`src/rtl/ss_display_arbiter.sv`:
```
// Two-client arbiter for a 4-digit seven-segment display: B has priority, A keeps a minimum hold.
// Optional macro SS_DISPLAY_ARB_BLINK_EN makes the display blink while B owns it.
module ss_display_arbiter #(
    parameter int HOLD_CYCLES = 25_000_000,
    parameter int BLINK_HALF  = 6_250_000
) (
    input  logic        clk,
    input  logic        rst,
    input  logic        req_a,
    input  logic [15:0] data_a,
    input  logic [3:0]  blank_a,
    input  logic        req_b,
    input  logic [15:0] data_b,
    input  logic [3:0]  blank_b,
    output logic        gnt_a,
    output logic        gnt_b,
    output logic [6:0]  seg3,
    output logic [6:0]  seg2,
    output logic [6:0]  seg1,
    output logic [6:0]  seg0,
    output logic [3:0]  mask
);
    localparam int HW = $clog2(HOLD_CYCLES);
    localparam logic [HW-1:0] HOLD_MAX = HW'(HOLD_CYCLES - 1);

    if (HOLD_CYCLES < 2) begin : g_bad_hold
        $error("HOLD_CYCLES must be at least 2");
    end
    if (BLINK_HALF < 1) begin : g_bad_blink
        $error("BLINK_HALF must be at least 1");
    end

    typedef enum logic [1:0] {IDLE, OWN_A, OWN_B} state_t;

    state_t        state_q, state_d;
    logic [HW-1:0] hold_cnt_q, hold_cnt_d;
    logic          gnt_a_q, gnt_a_d;
    logic          gnt_b_q, gnt_b_d;
    logic [27:0]   seg_q, seg_d;
    logic [3:0]    mask_q, mask_d;
    logic          b_dark;

    function automatic logic [6:0] hex_to_seg(input logic [3:0] nib);
        case (nib)
            4'h0:    hex_to_seg = 7'b1000000;
            4'h1:    hex_to_seg = 7'b1111001;
            4'h2:    hex_to_seg = 7'b0100100;
            4'h3:    hex_to_seg = 7'b0110000;
            4'h4:    hex_to_seg = 7'b0011001;
            4'h5:    hex_to_seg = 7'b0010010;
            4'h6:    hex_to_seg = 7'b0000010;
            4'h7:    hex_to_seg = 7'b1111000;
            4'h8:    hex_to_seg = 7'b0000000;
            4'h9:    hex_to_seg = 7'b0010000;
            4'hA:    hex_to_seg = 7'b0001000;
            4'hB:    hex_to_seg = 7'b0000011;
            4'hC:    hex_to_seg = 7'b1000110;
            4'hD:    hex_to_seg = 7'b0100001;
            4'hE:    hex_to_seg = 7'b0000110;
            default: hex_to_seg = 7'b0001110;
        endcase
    endfunction

    always_comb begin
        state_d = state_q;
        case (state_q)
            IDLE: begin
                if (req_b)      state_d = OWN_B;
                else if (req_a) state_d = OWN_A;
            end
            OWN_A: begin
                if (!req_a)                             state_d = req_b ? OWN_B : IDLE;
                else if (req_b && hold_cnt_q == HOLD_MAX) state_d = OWN_B;
            end
            OWN_B: begin
                if (!req_b) state_d = req_a ? OWN_A : IDLE;
            end
            default: state_d = IDLE;
        endcase

        // Counter restarts from zero whenever A newly takes ownership.
        hold_cnt_d = '0;
        if (state_q == OWN_A && state_d == OWN_A) begin
            hold_cnt_d = (hold_cnt_q == HOLD_MAX) ? hold_cnt_q : hold_cnt_q + HW'(1);
        end
    end

`ifdef SS_DISPLAY_ARB_BLINK_EN
    localparam int BW = (BLINK_HALF > 1) ? $clog2(BLINK_HALF) : 1;
    localparam logic [BW-1:0] BLINK_MAX = BW'(BLINK_HALF - 1);

    logic [BW-1:0] blink_cnt_q, blink_cnt_d;
    logic          blink_dark_q, blink_dark_d;

    always_comb begin
        blink_cnt_d  = '0;
        blink_dark_d = 1'b0;
        if (state_q == OWN_B && state_d == OWN_B) begin
            if (blink_cnt_q == BLINK_MAX) begin
                blink_cnt_d  = '0;
                blink_dark_d = ~blink_dark_q;
            end else begin
                blink_cnt_d  = blink_cnt_q + BW'(1);
                blink_dark_d = blink_dark_q;
            end
        end
    end

    always_ff @(posedge clk or posedge rst) begin
        if (rst) begin
            blink_cnt_q  <= '0;
            blink_dark_q <= 1'b0;
        end else begin
            blink_cnt_q  <= blink_cnt_d;
            blink_dark_q <= blink_dark_d;
        end
    end

    assign b_dark = blink_dark_d;
`else
    assign b_dark = 1'b0;
`endif

    // Outputs follow the next owner so grant and display change on the same edge.
    always_comb begin
        gnt_a_d = (state_d == OWN_A);
        gnt_b_d = (state_d == OWN_B);
        case (state_d)
            OWN_A:   mask_d = blank_a;
            OWN_B:   mask_d = b_dark ? 4'b1111 : blank_b;
            default: mask_d = 4'b1111;
        endcase
    end

    for (genvar gi = 0; gi < 4; gi++) begin : g_digit
        logic [3:0] nib;
        assign nib = (state_d == OWN_B) ? data_b[gi*4 +: 4] : data_a[gi*4 +: 4];
        assign seg_d[gi*7 +: 7] = (state_d == IDLE) ? 7'b1111111 : hex_to_seg(nib);
    end

    always_ff @(posedge clk or posedge rst) begin
        if (rst) begin
            state_q    <= IDLE;
            hold_cnt_q <= '0;
            gnt_a_q    <= 1'b0;
            gnt_b_q    <= 1'b0;
            seg_q      <= '1;
            mask_q     <= 4'b1111;
        end else begin
            state_q    <= state_d;
            hold_cnt_q <= hold_cnt_d;
            gnt_a_q    <= gnt_a_d;
            gnt_b_q    <= gnt_b_d;
            seg_q      <= seg_d;
            mask_q     <= mask_d;
        end
    end

    assign gnt_a = gnt_a_q;
    assign gnt_b = gnt_b_q;
    assign seg3  = seg_q[27:21];
    assign seg2  = seg_q[20:14];
    assign seg1  = seg_q[13:7];
    assign seg0  = seg_q[6:0];
    assign mask  = mask_q;

endmodule

```
`config.mk`:
```
export PLATFORM = ihp-sg13g2
export DESIGN_NAME = ss_display_arbiter
export DESIGN_NICKNAME = d
export VERILOG_FILES = /design/src/rtl/ss_display_arbiter.sv
export SDC_FILE = /design/constraint.sdc
export NUM_CORES = 1
export LEC_CHECK = 0
export BUFFER_PORTS_ARGS = -buffer_cell sg13g2_buf_2
export CAP_MARGIN = 10
export CORE_MARGIN = 25
export CORE_UTILIZATION = 25
export CTS_BUF_LIST = sg13g2_buf_8
export DETAILED_ROUTE_END_ITERATION = 10
export GPL_TIMING_DRIVEN = 0
export PLACE_DENSITY = 0.46
export REMOVE_ABC_BUFFERS = 1
export SLEW_MARGIN = 30
export SYNTH_ARGS = -nofsm -noshare
export SYNTH_HDL_FRONTEND = slang
export SYNTH_SLANG_ARGS = --single-unit
```
`constraint.sdc`:
```
create_clock -name clk -period 1.8 [get_ports clk]
set_input_delay 0.27 -clock clk [delete_from_list [all_inputs] [get_ports clk]]
set_output_delay 0.27 -clock clk [all_outputs]
set_load 0.01 [all_outputs]
```
==> summary.md, run 1 <==
| Metric | Value |
|---|---|
| Tightest Pin Transition | 400.9 ps |
| Final Net Count | 690 |
| H-tree levels | 4 |
| Input/output buffers | 77 |
| Total grt overflow | 0 |
| Startpoint types | flop |
| Vias in the first global route | 3875 |
| Arr. time, crit path | 1870 ps |
| IO Count | 78 |
| Max-Cap Viols | 0 |
| Area Growth Syn to Fin | 28.07% |
| Initial DRC Count | 202 |
| Dpl cells | 578 |
| Post-route ant nets | 0 |
| Metal2 Wirelength | 9.755 mm |
| GRT Total Usage | 0.04958 |
| Filler cells | 1916 |
| DRC | 0 |
| # Taps | 0 |
| Drt total wl | 18.14 mm |
| Metal3 Routed Length | 8.253 mm |
| Setup TNS | 0 ps |
| Final HPWL DP | 13.80 mm |
| Leading area contributor after synthesis | dfrbpq_1 |
| Synth Cell Area | 0.007278 mm^2 |
| Syn avg cell area | 14.61 um^2 |
| Crit Path Class | reg -> reg |
| Die W | 220.6 um |
| Status | finished with violations |
| First-pass GRT wire length | 27.14 mm |
| CTS Buf Count | 17 |
| Post-DP Area | 0.007795 mm^2 |
| Final non-filler cell total | 649 |
| Starting density of the core | 0.2575 |
| Die area | 0.04867 mm^2 |
| Share of the synthesized area in the top cell type | 0.3972 |
| Count of different cell masters after synthesis | 38 |
| Yosys Warn Count | 1 |
| Average wire per standard cell | 27.95 um |
| Hold Vio Cnt, Final | 0 |
| Failing checks | fanout limit |
| Die height | 220.6 um |
| GPL Wtd Cong | 0.5445 |
| Setup violators final | 0 |
| Worst skew pair latency | 230 ps |
| HP Class | in -> reg |
| VDD IR max | 4552 uV |
| CTS tree | done |
| Final worst path period need | 1778 ps |
| Core ar. | 0.02826 mm^2 |
| Worst Path Required | 1890 ps |
| CP Max Fanout | 5 |
| CTS Buffer Depth | 2 |
| Register area share after synthesis | 0.3972 |
| N_diodes | 0 |
| Initial antenna violation count | 0 |
| Crit end category | flop |
| Hold_ws | 241.5 ps |
| Top sig layer | Metal5 |
| F_max | 0.5625 GHz |
| P_leak | 1233 nW |
| Via/cell ratio | 5.909 |
| Pwr per Cell Area | 406.0 mW/mm^2 |
| Router iterations before antenna repair | 4 |
| Clock sink total | 59 |
| Post-Synthesis Cells | 498 |
| Via count | 3835 |
| Rel. slew slack | 0.8401 |
| Largest net degree at the start of global routing | 17 |
| Pins over their fanout limit | 1 |
| Root Driver | buf_8 |
| Layout Utilization | 0.3298 |
| Yosys reg bits | 59 |
| Metal4 wire len | 127 um |
| Part of the cycle the worst path needs | 0.9877 |
| Post-route cell area | 0.009321 mm^2 |
| Reg clk slew, reported paths | 30 ps |
| Row Count | 44 |
| Max-slew violation count | 0 |
| RSZ-0062 raised after global routing | yes |
| Clock skew | 6.600 ps |
| Layout cell share with drive strength beyond 1 | 0.2851 |
| Synth top area cells | dfrbpq_1, mux2_1, nor2_1, nor3_1, inv_1 |
| Hold-fix buffers, CTS | 0 |
[what timing repair did]
item	4_1_cts	5_1_grt
setup buffers	31	19
gates cloned	0	0
endpoints found under the setup margin	33	36
pin swaps	9	22
resized for setup	85	29
[power breakdown]
| group | internal [W] | total [W] | switching (W) |
|---|---|---|---|
| Combinational | 0.000379 | 0.000761 | 0.000382 |
| Clock | 0.000693 | 0.00109 | 0.000399 |
| Sequential | 0.00191 | 0.00193 | 0.0000199 |
| Total | 0.00298 | 0.00378 | 0.000801 |
[Yosys cell counts, drive strengths merged]
cell type / count
buf: 37
nand3b: 3
or4: 2
nand4: 9
nor3: 38
dfrbpq: 59
nand2b: 12
and4: 2
or2: 7
nand2: 36
nor4: 7
nor2: 56
xnor2: 11
nand3: 20
nor2b: 6
a221oi: 9
and3: 5
a21oi: 25
a22oi: 7
inv: 55
a21o: 5
mux2: 28
and2: 15
xor2: 14
o21ai: 30
[layout make-up]
cell class | count | area, um^2 | area share
multi-input combinational | 347 | 3756 | 0.4030
timing repair buffer | 166 | 1914 | 0.2054
clock buffer | 17 | 401.0 | 0.04302
sequential | 59 | 2907 | 0.3119
inverter | 55 | 315.7 | 0.03387
clock inverter | 5 | 27.22 | 0.002920
[critical path, cell delays in order, from the launching register on]
cell      delay (ps)
dfrbpq_2         190
and4_2           220
nand2_2           70
or4_1            230
a21o_2           220
buf_8            110
inv_8             30
buf_16            70
buf_16            60
buf_16            60
buf_1             70
a21oi_2           70
o21ai_1          170
a221oi_1          80
[stage by stage]
stage / total power (W) / setup slack [ps]
floorplan: 0.002267 / -487.8
global placement: 0.002516 / -1487
detailed placement: 0.002537 / -902.8
CTS: 0.003770 / -16.30
global route: 0.003942 / -56.46
finish: 0.003784 / 22.11
[cells by family (layout without fill, tap and decap cells)]
group                     Yosys count  after routing  share of synthesized area
buffers and inverters              92            243                     0.1072
DFF                                59             59                     0.3972
AOI/OAI and AO/OA                  76             76                     0.1064
and+or+nand+nor                   218            218                     0.2690
xor gates and xnor gates           25             25                    0.04986
muxes                              28             28                    0.07031
[worst paths after layout]
kind | slack (ps) | end | start | depth (start not counted)
worst max-delay path | 20 | seg_q[17] | hold_cnt_q[1] | 13
worst min-delay path | 240 | mask[3] | blank_b[3] | 3
worst max register to register | 20 | seg_q[17] | hold_cnt_q[1] | 13
worst min register to register | 290 | hold_cnt_q[5] | hold_cnt_q[5] | 2
max in group asynchronous | 790 | hold_cnt_q[12] | rst | 5
min in group asynchronous | 420 | hold_cnt_q[8] | rst | 3
[per-layer routing]
layer	vias to the layer above	GRT usage
Metal5	-	0
Metal2	1783	0.1202
Metal4	2	0
Metal3	42	0.08202
Metal1	2008	-
[registers in the layout, indices dropped and copies added (netlist names)]
name,cells
hold_cnt_q,25
mask,4
gnt_b,1
state_q,1
seg_q,28
[placed cells by master, fill, tap and decap left out, drive strengths merged]
cell / instances
a21o: 5
and4: 2
nor2: 56
nand2: 36
xor2: 14
buf: 183
or4: 2
nand3b: 3
or2: 7
mux2: 28
inv: 60
a21oi: 25
a22oi: 7
xnor2: 11
and2: 15
and3: 5
dfrbpq: 59
o21ai: 30
nand4: 9
nand2b: 12
nor2b: 6
nor3: 38
nor4: 7
nand3: 20
a221oi: 9
Note: power is estimated with default switching activity, not from simulation.
==> run 2, diff against run 1 <==
REMOVE_ABC_BUFFERS = not set   (was 1)
==> run 2 against run 1 <==
Effect of this change:
- the run ends with fanout limit, setup timing unresolved
- count of clock-buffer cells in the layout is the same
- sequential power is essentially flat
- clock power is essentially flat
- first-iteration DRC count grew 7.4%
- highest routed layer unchanged
==> summary.md, run 2 (synthesized netlist as in run 1, its figures left out) <==
| Metric | Value |
|---|---|
| Status | finished with violations (unchanged) |
| Failing checks | fanout limit, setup timing (was fanout limit) |
| Average wire per standard cell | 28.13 um (was 27.95 um) |
| Input/output buffers | 69 (was 77) |
| Crit Path Class | reg -> reg (unchanged) |
| Final worst path period need | 1874 ps (was 1778 ps) |
| Arr. time, crit path | 1980 ps (was 1870 ps) |
| N_diodes | 0 (unchanged) |
| Post-route ant nets | 0 (unchanged) |
| RR Startpoint | hold_cnt_q[16] (was hold_cnt_q[1]) |
| Clock network power share | 0.285 (was 0.289) |
| PnR worst setup slack | -74.18 ps (was 22.11 ps) |
| GRT Total Usage | 0.05196 (was 0.04958) |
| RSZ-0062 raised after global routing | yes (unchanged) |
| Tightest Pin Transition | 361.1 ps (was 400.9 ps) |
| Pwr per Cell Area | 391.6 mW/mm^2 (was 406.0 mW/mm^2) |
| Internal power | 0.003032 W (was 0.002982 W) |
| Vias in the first global route | 3943 (was 3875) |
| F_max | 0.5336 GHz (was 0.5625 GHz) |
| Worst skew pair latency | 230 ps (about the same) |
| HP Class | in -> reg (unchanged) |
| Setup violators final | 24 (was 0) |
| DRC | 0 (unchanged) |
| CP startpoint | hold_cnt_q[16] (was hold_cnt_q[1]) |
| Drt total wl | 19.38 mm (was 18.14 mm) |
| Via count | 4088 (was 3835) |
| Die height | 220.6 um (unchanged) |
| Die area | 0.04867 mm^2 (unchanged) |
| Metal3 Routed Length | 8.152 mm (was 8.253 mm) |
| Startpoint types | flop (unchanged) |
| Crit end category | flop (unchanged) |
| Largest net degree at the start of global routing | 17 (unchanged) |
| NetSw | 0.0008307 W (was 0.0008010 W) |
| Starting density of the core | 0.2575 (unchanged) |
| Max-Cap Viols | 0 (unchanged) |
| CTS tree | done (unchanged) |
| Reg power frac | 0.499 (was 0.510) |
| Logic gate share of total power | 0.216 (was 0.201) |
| Most frequent cells in the layout | buf_1, buf_2, inv_1 (was buf_2, inv_1, buf_1) |
| Worst Path Required | 1900 ps (was 1890 ps) |
| Area Growth Syn to Fin | 35.58% (was 28.07%) |
| CTS Buf Count | 17 (unchanged) |
| Root Driver | buf_8 (unchanged) |
| Rel. slew slack | 0.8560 (was 0.8401) |
| Reg clk slew, reported paths | 30 ps (about the same) |
| Metal2 Wirelength | 10.63 mm (was 9.755 mm) |
| Post-route cell area | 0.009867 mm^2 (was 0.009321 mm^2) |
| Final HPWL DP | 14.57 mm (was 13.80 mm) |
| Part of the cycle the worst path needs | 1.041 (was 0.9877) |
| # Taps | 0 (unchanged) |
| IO Count | 78 (unchanged) |
| Via/cell ratio | 5.933 (was 5.909) |
| Core ar. | 0.02826 mm^2 (unchanged) |
| Setup TNS | -672.0 ps (was 0 ps) |
| H-tree levels | 4 (unchanged) |
| Clock sink total | 59 (unchanged) |
| CP Max Fanout | 7 (was 5) |
| Initial DRC Count | 217 (was 202) |
| Sw frac | 0.2150 (was 0.2117) |
| Row Count | 44 (unchanged) |
| Pins over their fanout limit | 1 (unchanged) |
| Hold Startpoint | blank_b[1] (was blank_b[3]) |
| GPL Wtd Cong | 0.5409 (was 0.5445) |
| Max-slew violation count | 0 (unchanged) |
| Router iterations before antenna repair | 4 (unchanged) |
| Clock skew | 8.515 ps (was 6.600 ps) |
| VDD IR max | 6843 uV (was 4552 uV) |
| Syn Nets | 542 |
| Hold Vio Cnt, Final | 0 (unchanged) |
| Most common cell after layout, fill and taps aside | buf_1 (was buf_2) |
| Metal4 wire len | 553 um (was 127 um) |
| CTS Buffer Depth | 2 (unchanged) |
| P_leak | 1208 nW (was 1233 nW) |
| Final Net Count | 730 (was 690) |
| Initial antenna violation count | 0 (unchanged) |
| Layout cell share with drive strength beyond 1 | 0.2859 (was 0.2851) |
| Total grt overflow | 0 (unchanged) |
| Number of flip-flops in the largest register | 28 (unchanged) |
| First-pass GRT wire length | 27.86 mm (was 27.14 mm) |
| Most flop-heavy register | seg_q (unchanged) |
| Post-DP Area | 0.008114 mm^2 (was 0.007795 mm^2) |
| Die W | 220.6 um (unchanged) |
-- run 2: critical path, stage by stage (launching register included) --
cell and delay (ps):
dfrbpq_1 170, buf_2 110, nand4_1 110, buf_2 120
or4_1 260, a21o_1 150, buf_8 90, buf_16 70
buf_16 70, buf_4 70, buf_8 70, mux2_2 180
mux2_1 130, nor2_2 40, nor3_2 100
-- run 2: per-layer routing --
layer	part of all wire	vias up	GRT usage
Metal5	0.0026	-	0
Metal1	-	2101	-
Metal3	0.42	115	0.08315
Metal2	0.55	1868	0.1296
Metal4	0.029	4	0
-- run 2: final timing paths --
check | cells past startpoint | endpoint | slack, ps
setup reg to reg | 14 | seg_q[3] | -70
hold reg to reg | 2 | hold_cnt_q[5] | 290
min in group asynchronous | 3 | hold_cnt_q[22] | 400
max in group asynchronous | 5 | hold_cnt_q[4] | 810
setup / recovery | 14 | seg_q[3] | -70
hold / removal | 3 | mask[1] | 250
-- run 2: power groups by stage --
| stage | clock network (W) | registers, W | logic, W |
|---|---|---|---|
| 2_1_floorplan | 0 | 0.00194 | 0.000386 |
| 3_3_place_gp | 0 | 0.00195 | 0.000618 |
| 3_5_place_dp | 0 | 0.00194 | 0.000647 |
| 4_1_cts | 0.00114 | 0.00193 | 0.000753 |
| 5_1_grt | 0.00119 | 0.00193 | 0.000911 |
| 6_report | 0.00110 | 0.00193 | 0.000835 |
-- run 2: timing repair --
action,4_1_cts,5_1_grt
cloned,0,0
gates resized for setup,73,40
hold buffers,0,0
pin swaps,17,21
endpoints found under the setup margin,33,52
setup buffers,34,47
-- run 2: metrics by stage --
step,utilization,std cells,worst slack (ps),hold slack (ps),total power [W]
2_1_floorplan,-,498,150.3,263.2,0.002327
3_3_place_gp,0.2797,567,-284.1,279.4,0.002567
3_5_place_dp,0.2871,596,-564.2,277.3,0.002590
4_1_cts,0.3252,647,-115.0,228.1,0.003819
5_1_grt,0.3491,689,-167.5,227.1,0.004032
6_report,0.3491,689,-74.18,250.3,0.003864
-- run 2: area by class of cell --
cell class / count / area [um^2]
plain buffers: 32 / 537.1
clock buffers: 17 / 401.0
clock inverters: 5 / 27.22
fillers: 1882 / 18390
inverters: 55 / 308.4
multi-input cells: 347 / 3803
flip-flops and latches: 59 / 2903
repair buffers: 174 / 1887
